[src/rtl/free_pool_pkg.sv]
`default_nettype none
// +----------------------------------------------------------------------+
// | free_pool_pkg                                                        |
// | Shared sizing, control-signal index and FSM encoding for the pool.   |
// | Revision: 1.0                                                        |
// +----------------------------------------------------------------------+
package free_pool_pkg;

    localparam int PREG_WIDTH = 6;
    localparam int AREG_COUNT = 32;
    localparam int PREG_COUNT = 64;

    // Bit position of the destination-write flag in the decode control word.
    localparam int REG_WRITE = 3;

    typedef enum logic [0:0] {
        ST_INIT = 1'b0,
        ST_RUN  = 1'b1
    } state_t;

endpackage
`default_nettype wire

[src/rtl/free_pool_ctrl.sv]
`default_nettype none
// +----------------------------------------------------------------------+
// | free_pool_ctrl                                                       |
// | Seeds the physical-register free pool, arbitrates alloc vs free.     |
// | Revision: 1.0                                                        |
// +----------------------------------------------------------------------+
module free_pool_ctrl #(
    parameter int PREG_WIDTH = free_pool_pkg::PREG_WIDTH,
    parameter int AREG_COUNT = free_pool_pkg::AREG_COUNT,
    parameter int PREG_COUNT = free_pool_pkg::PREG_COUNT
) (
    input  logic                  clk,
    input  logic                  rst,
    input  logic                  alloc_req,
    output logic                  alloc_gnt,
    output logic [PREG_WIDTH-1:0] alloc_tag,
    input  logic                  free_req,
    input  logic [PREG_WIDTH-1:0] free_tag,
    output logic                  free_ack,
    output logic                  stall,
    output logic                  init_done,
    output logic [PREG_WIDTH-1:0] free_cnt,
    output logic                  pool_push,
    output logic                  pool_pop,
    output logic [PREG_WIDTH-1:0] pool_data_in,
    input  logic [PREG_WIDTH-1:0] pool_data_out,
    input  logic                  pool_empty,
    input  logic                  pool_full
);
    import free_pool_pkg::*;

    localparam logic [PREG_WIDTH-1:0] C_FIRST_SEED = PREG_WIDTH'(AREG_COUNT);
    localparam logic [PREG_WIDTH-1:0] C_LAST_SEED  = PREG_WIDTH'(PREG_COUNT - 1);
    localparam logic [PREG_WIDTH-1:0] C_ONE        = PREG_WIDTH'(1);

    state_t                r_state;
    logic [PREG_WIDTH-1:0] r_init_ptr;
    logic [PREG_WIDTH-1:0] r_free_cnt;
    logic                  r_init_done;

    logic w_run;
    logic w_pop;
    logic w_bypass;
    logic w_push_free;

    assign w_run    = (r_state == ST_RUN);
    assign w_pop    = w_run && alloc_req && !pool_empty;
    // Empty pool with both requesters active: hand the freed tag straight over.
    assign w_bypass = w_run && alloc_req && free_req && pool_empty;
    assign w_push_free = w_run && free_req && (!pool_full || w_pop) && !w_bypass;

    // Seeding push is gated by rst so the pool sees no strobe while held in reset.
    assign pool_push    = rst && (w_run ? w_push_free : 1'b1);
    assign pool_pop     = w_pop;
    assign pool_data_in = w_run ? free_tag : r_init_ptr;

    assign alloc_gnt = w_pop || w_bypass;
    assign alloc_tag = w_bypass ? free_tag : pool_data_out;
    assign free_ack  = w_push_free || w_bypass;
    assign stall     = !w_run || (alloc_req && !alloc_gnt);

    assign init_done = r_init_done;
    assign free_cnt  = r_free_cnt;

    always_ff @(posedge clk or negedge rst) begin
        if (!rst) begin
            r_state     <= ST_INIT;
            r_init_ptr  <= C_FIRST_SEED;
            r_free_cnt  <= '0;
            r_init_done <= 1'b0;
        end else begin
            case (r_state)
                ST_INIT: begin
                    r_init_ptr <= r_init_ptr + C_ONE;
                    r_free_cnt <= r_free_cnt + C_ONE;
                    if (r_init_ptr == C_LAST_SEED) begin
                        r_state     <= ST_RUN;
                        r_init_done <= 1'b1;
                    end
                end
                ST_RUN: begin
                    if (w_push_free && !w_pop) begin
                        r_free_cnt <= r_free_cnt + C_ONE;
                    end else if (w_pop && !w_push_free) begin
                        r_free_cnt <= r_free_cnt - C_ONE;
                    end
                end
                default: r_state <= ST_INIT;
            endcase
        end
    end

    a_free_tag_legal: assert property (
        @(posedge clk) disable iff (!rst)
        (w_run && free_req) |-> (free_tag >= C_FIRST_SEED)
    );

endmodule
`default_nettype wire

[config.mk]
export PLATFORM = asap7
export DESIGN_NAME = free_pool_ctrl
export DESIGN_NICKNAME = d
export VERILOG_FILES = /design/src/rtl/free_pool_pkg.sv /design/src/rtl/free_pool_ctrl.sv
export SDC_FILE = /design/constraint.sdc
export NUM_CORES = 1
export LEC_CHECK = 0
export BUFFER_PORTS_ARGS = -buffer_cell BUFx3_ASAP7_75t_R
export CAP_MARGIN = 20
export CORE_MARGIN = 1
export CORE_UTILIZATION = 35
export CORNER = BC
export DETAILED_ROUTE_END_ITERATION = 10
export PLACE_DENSITY = 0.7
export SETUP_SLACK_MARGIN = 50.0
export SLEW_MARGIN = 20
export SYNTH_ARGS = -nofsm -noshare
export SYNTH_HDL_FRONTEND = slang
export SYNTH_SLANG_ARGS = --single-unit
[constraint.sdc]
# times in ps, capacitances in fF
create_clock -name clk -period 170 [get_ports clk]
set_input_delay 8.5 -clock clk [delete_from_list [all_inputs] [get_ports clk]]
set_output_delay 8.5 -clock clk [all_outputs]
set_load 3 [all_outputs]
==> results_dict.tcl, run 1 <==
set metrics [dict create \
    final_area_sq_um 23.5 \
    cts.sinks 14 \
    synth_comb_area_leader "simple AND/OR/NAND/NOR gates" \
    yosysTopAreaCellShare 0.370 \
    viasPerCell 5.40 \
    async_reset_ff_frac 1.00 \
    dr.pass1.iters 2 \
    synth_area_leaders "DFFASRHQNx1 37%, AO21x1 7.9%, AND2x2 6.7%" \
    crit_start "r_state$_DFF_PN0_" \
    via_count 1237 \
    synth_common_cells "15 x INVx1, 14 x DFFASRHQNx1, 13 x AO21x1" \
    area_growth_pct 63.8 \
    postLayoutCoreUtil 0.594 \
    drv_cap 0 \
    crit_required_ps 162 \
    crit_type "flop to primary output" \
    rsz0062_at_grt "yes" \
    fin_nets 202 \
    grt_remaining_overflow 0 \
    synth-xor-area-share 0.116 \
    reg2reg_depth 7 \
    power.density_nw_per_um2 22400 \
    drc_errors 0 \
    drive_above_1_share 0.590 \
    clock_path_buffers 2 \
    place.gp.congestion 0.517 \
    fin_cells 229 \
    synth.yosys.seq_area_share 0.370 \
    gr-usage-all-layers 0.0636 \
    setup_ws_ps -13.0 \
    syn_area_per_cell_sq_um 0.133 \
    routed_wirelength_um 353 \
    hold_viol_final 0 \
    leakage_nw 16.7 \
    violations "negative setup slack" \
    relSlewSlack 0.846 \
    start_util 0.363 \
    synth-adder-area-share 0 \
    post-route-min-period_ps 183 \
    post-route-period-util 1.08 \
    yosysUniqueCellTypes 28 \
    slew_violations 0 \
    cts_buffers 3 \
    num_rows 23 \
    die_height_um 8.40 \
    hold_class "primary input to async pin" \
    clk_latency_ps 32 \
    path_max_fanout 7 \
    yosys.area.top_type "DFFASRHQNx1" \
    critPathCaptureType "primary output" \
    grt_start_max_net_pins 15 \
    grt_pass1_vias 1261 \
    worst_pin_slew_ps 49.3 \
    insertedDiodeCount 0 \
    synth_most_common_cell "INVx1" \
    synth_compound_area_frac 0.153 \
    dpl.hpwl_um 261 \
    yosys_warnings 1 \
    pin_count 42 \
    setup_tns_ps -167 \
    status "finished, violations left" \
    placed_cells 207 \
    clk_pin_slew_worst_paths_ps 20 \
    die-area_sq_um 70.6 \
    ys_ff_latch 14 \
    finalClockSkew_ps 2.31 \
    dpl-instance-area_sq_um 19.9 \
    r2r-start "r_state$_DFF_PN0_" \
    cp.arrival_ps 175 \
    ant_nets 0 \
    synth-simple-area-share 0.276 \
    wl_per_cell_um 1.54 \
    synth_flop_cell "DFFASRHQNx1" \
    cts_tree "built" \
    netlist_area_sq_um 14.3 \
    vdd.ir_drop.worst_mv 6.07 \
    portBuffers 41 \
    coreArea_sq_um 39.6 \
    cts_root_buffer "BUFx2" \
    synth_cells 108 \
    drt_iter0_drc 1 \
    die_w_um 8.40 \
    setup_viol 19 \
    htree_levels 1 \
    cp-start-kind "flop" \
    fmax_ghz 5.46 \
    dp_slack_ps 13.9 \
    grt_pass1_wl_um 558 \
]
timing repair:
action                                 CTS  global route
pin swaps                               11             5
setup endpoints to repair               35            36
hold buffers                             2             0
resized for setup                       28             3
setup buffers                           13             3
endpoints found under the hold margin   14             0
power by group:
part	switching, mW	total (mW)	internal, mW	leakage (nW)
Clock	0.0435	0.0937	0.0502	0.283
Sequential	0.0264	0.164	0.138	1.64
Combinational	0.113	0.267	0.154	14.8
area by class of cell:
class	instances	area, sq um
tie cells	14	0.612
inverters	16	0.860
flip-flops and latches	14	5.31
well taps	46	1.34
fillers	206	16.1
clock buffers	4	0.394
repair buffers	62	6.68
multi-input cells	73	8.31
layer usage:
layer  GRT usage  share of wire  routed length, um  up-vias
M6             0              0                  0        0
M7             0              0                  0        -
M5        0.0176          0.057                 20        0
M3         0.146           0.52                184       71
M2         0.111           0.32                112      654
M1             -              -                  -      489
M4        0.0330          0.099                 35       23
cells in the final DEF (no fill, tap or decap), types with 3 or more instances in the layout:
cell	synthesis	final
BUFx3	1	40
BUFx6f	1	19
DFFASRHQNx1	14	14
TIEHIx1	1	14
INVx1	15	11
AND2x2	11	11
AO21x2	0	7
AO21x1	13	6
XNOR2x2	6	6
OAI21x1	5	5
BUFx2	1	5
NAND2x1	6	4
XNOR2x1	4	4
OR3x2	2	3
AND4x1	4	3
per-stage QoR:
step	hold WS [ps]	total power, mW
2_1_floorplan	-17.3	0.300
3_3_place_gp	12.6	0.371
3_5_place_dp	12.2	0.375
4_1_cts	3.86	0.503
5_1_grt	3.38	0.541
6_report	2.34	0.525
cells by family after synthesis:
family,Yosys count
buf+inv,20
simple gates,41
flops,14
compound gates,22
xor+xnor,10
other cells,1
path summary, 6_finish.rpt:
kind	endpoint	slack, ps
worst max-delay path	alloc_tag[3]	-13
worst min-delay path	r_init_ptr[4]$_DFFE_PN0N_	2
worst min register to register	init_done$_DFFE_PN0P_	37
worst max register to register	free_cnt[5]$_DFFE_PN0P_	-9
min in group clk	free_cnt[2]$_DFFE_PN0P_	19
max in group asynchronous	r_init_ptr[5]$_DFFE_PN1N_	141
critical path, cell delays in order (launching register included):
cell and delay, ps:
DFFASRHQNx1 44, BUFx6f 17, INVx6 5, AND4x2 31
AND2x2 18, AO21x2 12, BUFx6f 12
sequential cells by signal, indices dropped and copies added (netlist names):
name / cells
r_state: 1
r_init_ptr: 6
init_done: 1
free_cnt: 6
No activity file was read; power rests on OpenSTA's default activity.
==> run 2, diff against run 1 <==
CORE_UTILIZATION = 50   (was 35)
PLACE_DENSITY = 0.9   (was 0.7)
==> run 2 against run 1 <==
  * The run still ends with negative setup slack unresolved
  * Sequential cell count is the same
  * Register-to-register slack improved by 2 ps
  * Combinational power decreased by 14%
  * Clock-buffer cell count is the same
==> results_dict.tcl, run 2 (same netlist as run 1, synthesis figures left out) <==
set metrics [dict create \
    wl_per_cell_um 1.66 \
    fin_cells 217 \
    htree_levels 1 \
    grt_remaining_overflow 0 \
    status "finished, violations left" \
    pin_count 42 \
    grt_pass1_vias 1224 \
    placed_cells 199 \
    ant_nets 0 \
    coreArea_sq_um 27.1 \
    dpl.hpwl_um 251 \
    crit_type "flop to primary output" \
    clk_pin_slew_worst_paths_ps 19 \
    area_growth_pct 57.4 \
    final_common_cell "BUFx3" \
    fill_cells 111 \
    rsz0062_at_grt "yes" \
    die_height_um 7.36 \
    die-area_sq_um 54.1 \
    post-route-period-util 1.07 \
    mostFrequentLayoutCells "38 x BUFx3, 16 x BUFx6f, 14 x DFFASRHQNx1, 14 x TIEHIx1, 12 x INVx1" \
    setup_viol 16 \
    crit_required_ps 162 \
    grt_pass1_wl_um 585 \
    critPathCaptureType "primary output" \
    place.gp.congestion 0.480 \
    die_w_um 7.36 \
    portBuffers 41 \
    num_rows 19 \
    cts.sinks 14 \
    cp-start-kind "flop" \
    start_util 0.528 \
    gr-usage-all-layers 0.0877 \
    worst_pin_slew_ps 46.5 \
    drc_errors 0 \
    insertedDiodeCount 0 \
    slew_violations 0 \
    hold_viol_final 0 \
    timing.hold.ws_ps 2.42 \
    violations "negative setup slack" \
    grt_start_max_net_pins 15 \
    drt_iter0_drc 29 \
    p_total_mw 0.490 \
    post-route-min-period_ps 183 \
    cp.arrival_ps 174 \
    fin_nets 198 \
    relSlewSlack 0.855 \
    dr.pass1.iters 3 \
    cts_root_buffer "BUFx2" \
    fmax_ghz 5.47 \
    leakage_nw 15.6 \
    cts_buffers 3 \
    setup_ws_ps -12.7 \
    drv_cap 0 \
    finalClockSkew_ps 1.83 \
    cts_tree "built" \
    clk_latency_ps 31 \
    path_max_fanout 6 \
    power.density_nw_per_um2 21700 \
    vdd.ir_drop.worst_mv 15.4 \
    viasPerCell 5.84 \
    routed_wirelength_um 360 \
    via_count 1268 \
    hold_class "primary input to async pin" \
    drive_above_1_share 0.581 \
    clock_path_buffers 2 \
]
[run 2: what timing repair did]
action / in CTS / in global routing
endpoints found under the hold margin: 14 / 0
cloned: 1 / 0
pin swaps: 4 / 9
setup buffers: 10 / 1
hold buffers: 2 / 0
resized for setup: 26 / 2
endpoints found under the setup margin: 36 / 36
[run 2: critical path: stages (launching register included)]
cell and delay, ps:
DFFASRHQNx1 55, BUFx3 22, OR3x2 30, AO21x2 22
BUFx6f 13
[run 2: area by class of cell]
| class | instances | area (sq um) | share of cell area |
|---|---|---|---|
| multi-input cells | 73 | 8.37 | 0.371 |
| repair buffers | 58 | 5.99 | 0.265 |
| flip-flops and latches | 14 | 5.31 | 0.235 |
| well taps | 38 | 1.11 | 0.0491 |
| inverters | 16 | 0.802 | 0.0355 |
| tie cells | 14 | 0.612 | 0.0271 |
| clock buffers | 4 | 0.394 | 0.0174 |
[run 2: report_power, final]
| part | switching [mW] | internal, mW | leakage, nW | total, mW |
|---|---|---|---|---|
| Combinational | 0.102 | 0.127 | 13.7 | 0.229 |
| Sequential | 0.0313 | 0.138 | 1.64 | 0.170 |
| Clock | 0.0413 | 0.0501 | 0.283 | 0.0914 |
[run 2: routing by layer]
metal	vias up	global-route usage	routed length (um)
M7	-	0	0
M6	0	0	0
M5	0	0.0354	16
M4	21	0.0330	44
M3	99	0.171	173
M2	666	0.191	125
M1	482	-	-
[run 2: final timing paths]
| check | start | endpoint | slack [ps] | depth (start not counted) |
|---|---|---|---|---|
| min in group clk | alloc_req | free_cnt[2]$_DFFE_PN0P_ | 22 | 4 |
| worst max-delay path | r_state$_DFF_PN0_ | alloc_tag[5] | -13 | 4 |
| max in group asynchronous | rst | r_init_ptr[5]$_DFFE_PN1N_ | 141 | 3 |
| worst min register to register | init_done$_DFFE_PN0P_ | init_done$_DFFE_PN0P_ | 37 | 1 |
| worst min-delay path | rst | r_init_ptr[2]$_DFFE_PN0N_ | 2 | 3 |
| worst max register to register | r_state$_DFF_PN0_ | free_cnt[3]$_DFFE_PN0P_ | -8 | 6 |
[run 2: metrics by stage]
step	utilization	worst slack, ps	setup TNS, ps	area, sq um
finish	0.832	-12.7	-147	22.6
global placement	0.723	10.8	0	19.6
floorplan	-	18.6	0	15.1
CTS	0.825	-10.1	-113	22.4
global route	0.832	-17.7	-235	22.6
detailed placement	0.723	8.58	0	19.6
==> run 3, diff against run 2 <==
CORE_UTILIZATION = 25   (was 50)
GPL_TIMING_DRIVEN = 0   (was default)
PLACE_DENSITY = 0.56   (was 0.9)
==> run 3 against run 2 <==
  * The run still ends with negative setup slack unresolved
  * Sequential power barely moved
  * Die area is 69% higher
  * Clock skew is 0.32 ps higher
  * Critical path depth rose by 2
  * Final area down 0.26%
  * Sequential share of layout area is 0.061 points higher
  * Non-clock buffer count is 3 lower
  * Clock-buffer cell count stayed put
  * Core utilization decreased by 42 points
  * Hold slack improved by 0.29 ps
  * Power decreased by 2.4%
  * First-iteration DRC count shrank 55%
==> results_dict.tcl, run 3 (same netlist as run 1, synthesis figures left out) <==
set metrics [dict create \
    post-route-min-period_ps 182 \
    ant_nets 0 \
    die-area_sq_um 91.7 \
    crit_path_end "alloc_tag[3]" \
    clock_path_buffers 2 \
    mostFrequentLayoutCells "37 x BUFx3, 15 x BUFx6f, 14 x DFFASRHQNx1, 14 x TIEHIx1, 13 x INVx1" \
    clk_latency_ps 31 \
    grt_pass1_wl_um 540 \
    critPathSlowestCell "DFFASRHQNx1" \
    setup_viol 18 \
    setup_ws_ps -11.7 \
    start_util 0.262 \
    slowest_delay_ps 44 \
    pin_count 42 \
    cp_common_cell "BUFx6f" \
    cp.arrival_ps 173 \
    critPathCaptureType "primary output" \
    cts_buffers 3 \
    hold_class "primary input to async pin" \
    rr_endpoint "r_init_ptr[5]$_DFFE_PN1N_" \
    final_area_sq_um 22.5 \
    crit_type "flop to primary output" \
    leakage_nw 15.2 \
    grt_start_max_net_pins 15 \
    fmax_ghz 5.50 \
    post-route-period-util 1.07 \
    rsz0062_at_grt "yes" \
    htree_levels 1 \
    insertedDiodeCount 0 \
    dr.pass1.iters 2 \
    path_max_fanout 7 \
    r2r-start "r_state$_DFF_PN0_" \
    timing.hold.ws_ps 2.71 \
    worst-path-stages 6 \
    status "finished, violations left" \
    dpl.hpwl_um 259 \
    hold_viol_final 0 \
    cts_root_buffer "BUFx2" \
    area_growth_pct 57.0 \
    finalClockSkew_ps 2.15 \
    place.gp.congestion 0.506 \
    crit_required_ps 162 \
    reg2reg_depth 7 \
    fin_nets 195 \
    placed_cells 214 \
    drt_iter0_drc 13 \
    power.density_nw_per_um2 21200 \
    die_w_um 9.58 \
    slew_violations 0 \
    coreArea_sq_um 54.7 \
    routed_wirelength_um 335 \
    crit_path_cell_trace "BUFx6f -> INVx5 -> AND4x2 -> AND2x2 -> AO21x2 -> BUFx6f" \
    grt_pass1_vias 1258 \
    cts_tree "built" \
    wl_per_cell_um 1.46 \
    via_count 1202 \
    portBuffers 39 \
    p_total_mw 0.478 \
    relSlewSlack 0.849 \
    crit_start "r_state$_DFF_PN0_" \
    critPathTopFamily "simple AND/OR/NAND/NOR gates" \
    r2r_slack_ps -3 \
    cts.sinks 14 \
    drv_cap 0 \
    drc_errors 0 \
    final_common_cell "BUFx3" \
    grt_remaining_overflow 0 \
    postLayoutCoreUtil 0.412 \
    viasPerCell 5.23 \
    gr-usage-all-layers 0.0459 \
    path_buf_inv 3 \
    vdd.ir_drop.worst_mv 3.67 \
    worst_pin_slew_ps 48.4 \
    die_height_um 9.58 \
    num_rows 27 \
    fin_cells 230 \
    violations "negative setup slack" \
    dpl-instance-area_sq_um 20.1 \
    cp-start-kind "flop" \
    clk_pin_slew_worst_paths_ps 20 \
    drive_above_1_share 0.557 \
]
-- run 3: layer usage --
layer  vias to the layer above  share of wire  GRT usage  routed length (um)
M3                          68           0.51      0.105                 171
M1                         475              -          -                   -
M7                           -              0          0                   0
M4                          22           0.10     0.0262                  34
M2                         637           0.33     0.0812                 112
M6                           0              0          0                   0
M5                           0          0.048    0.00768                  16
-- run 3: through the flow --
stage | setup WS (ps) | TNS (ps)
4_1_cts | -12.8 | -104
3_3_place_gp | 12.5 | 0
3_5_place_dp | 12.0 | 0
5_1_grt | -18.1 | -205
6_report | -11.7 | -105
2_1_floorplan | 18.6 | 0
-- run 3: timing repair --
action                     CTS  global route
gates resized for setup     22             0
setup buffers                9             0
hold endpoints to repair    14             0
cloned                       1             0
hold buffers                 2             0
pin swaps                    8             4
setup endpoints to repair   34            35
-- run 3: report_power, final --
group | switching (mW) | leakage (nW) | total (mW) | internal [mW]
logic | 0.0940 | 13.3 | 0.216 | 0.122
registers | 0.0321 | 1.64 | 0.170 | 0.138
clock network | 0.0423 | 0.283 | 0.0924 | 0.0502
-- run 3: area by class of cell --
class	count	area, sq um
Inverter	16	0.802
Sequential cell	14	5.31
Timing Repair Buffer	51	5.19
Tap cell	54	1.57
Tie cell	14	0.612
Multi-Input combinational cell	73	8.15
Clock buffer	4	0.394
Buffer	4	0.496
Fill cell	286	32.2
-- run 3: worst min path at each step --
stage | startpoint | endpoint | slack, ps | depth (start not counted)
detailed placement | rst | init_done$_DFFE_PN0P_ | 13 | 1
global placement | rst | r_init_ptr[4]$_DFFE_PN0N_ | 12 | 1
floorplan | rst | r_init_ptr[5]$_DFFE_PN1N_ | -17 | 0
finish | rst | init_done$_DFFE_PN0P_ | 3 | 3
global route | rst | init_done$_DFFE_PN0P_ | 3 | 3
CTS | rst | init_done$_DFFE_PN0P_ | 4 | 3
-- run 3: worst register-to-register path, delay by kind of cell, from the launching register on --
kind                   cells  stage delay, ps
XOR/XNOR                   1              10
buffers and inverters      4              51
flip-flops                 1              44
AND/OR/NAND/NOR            2              56
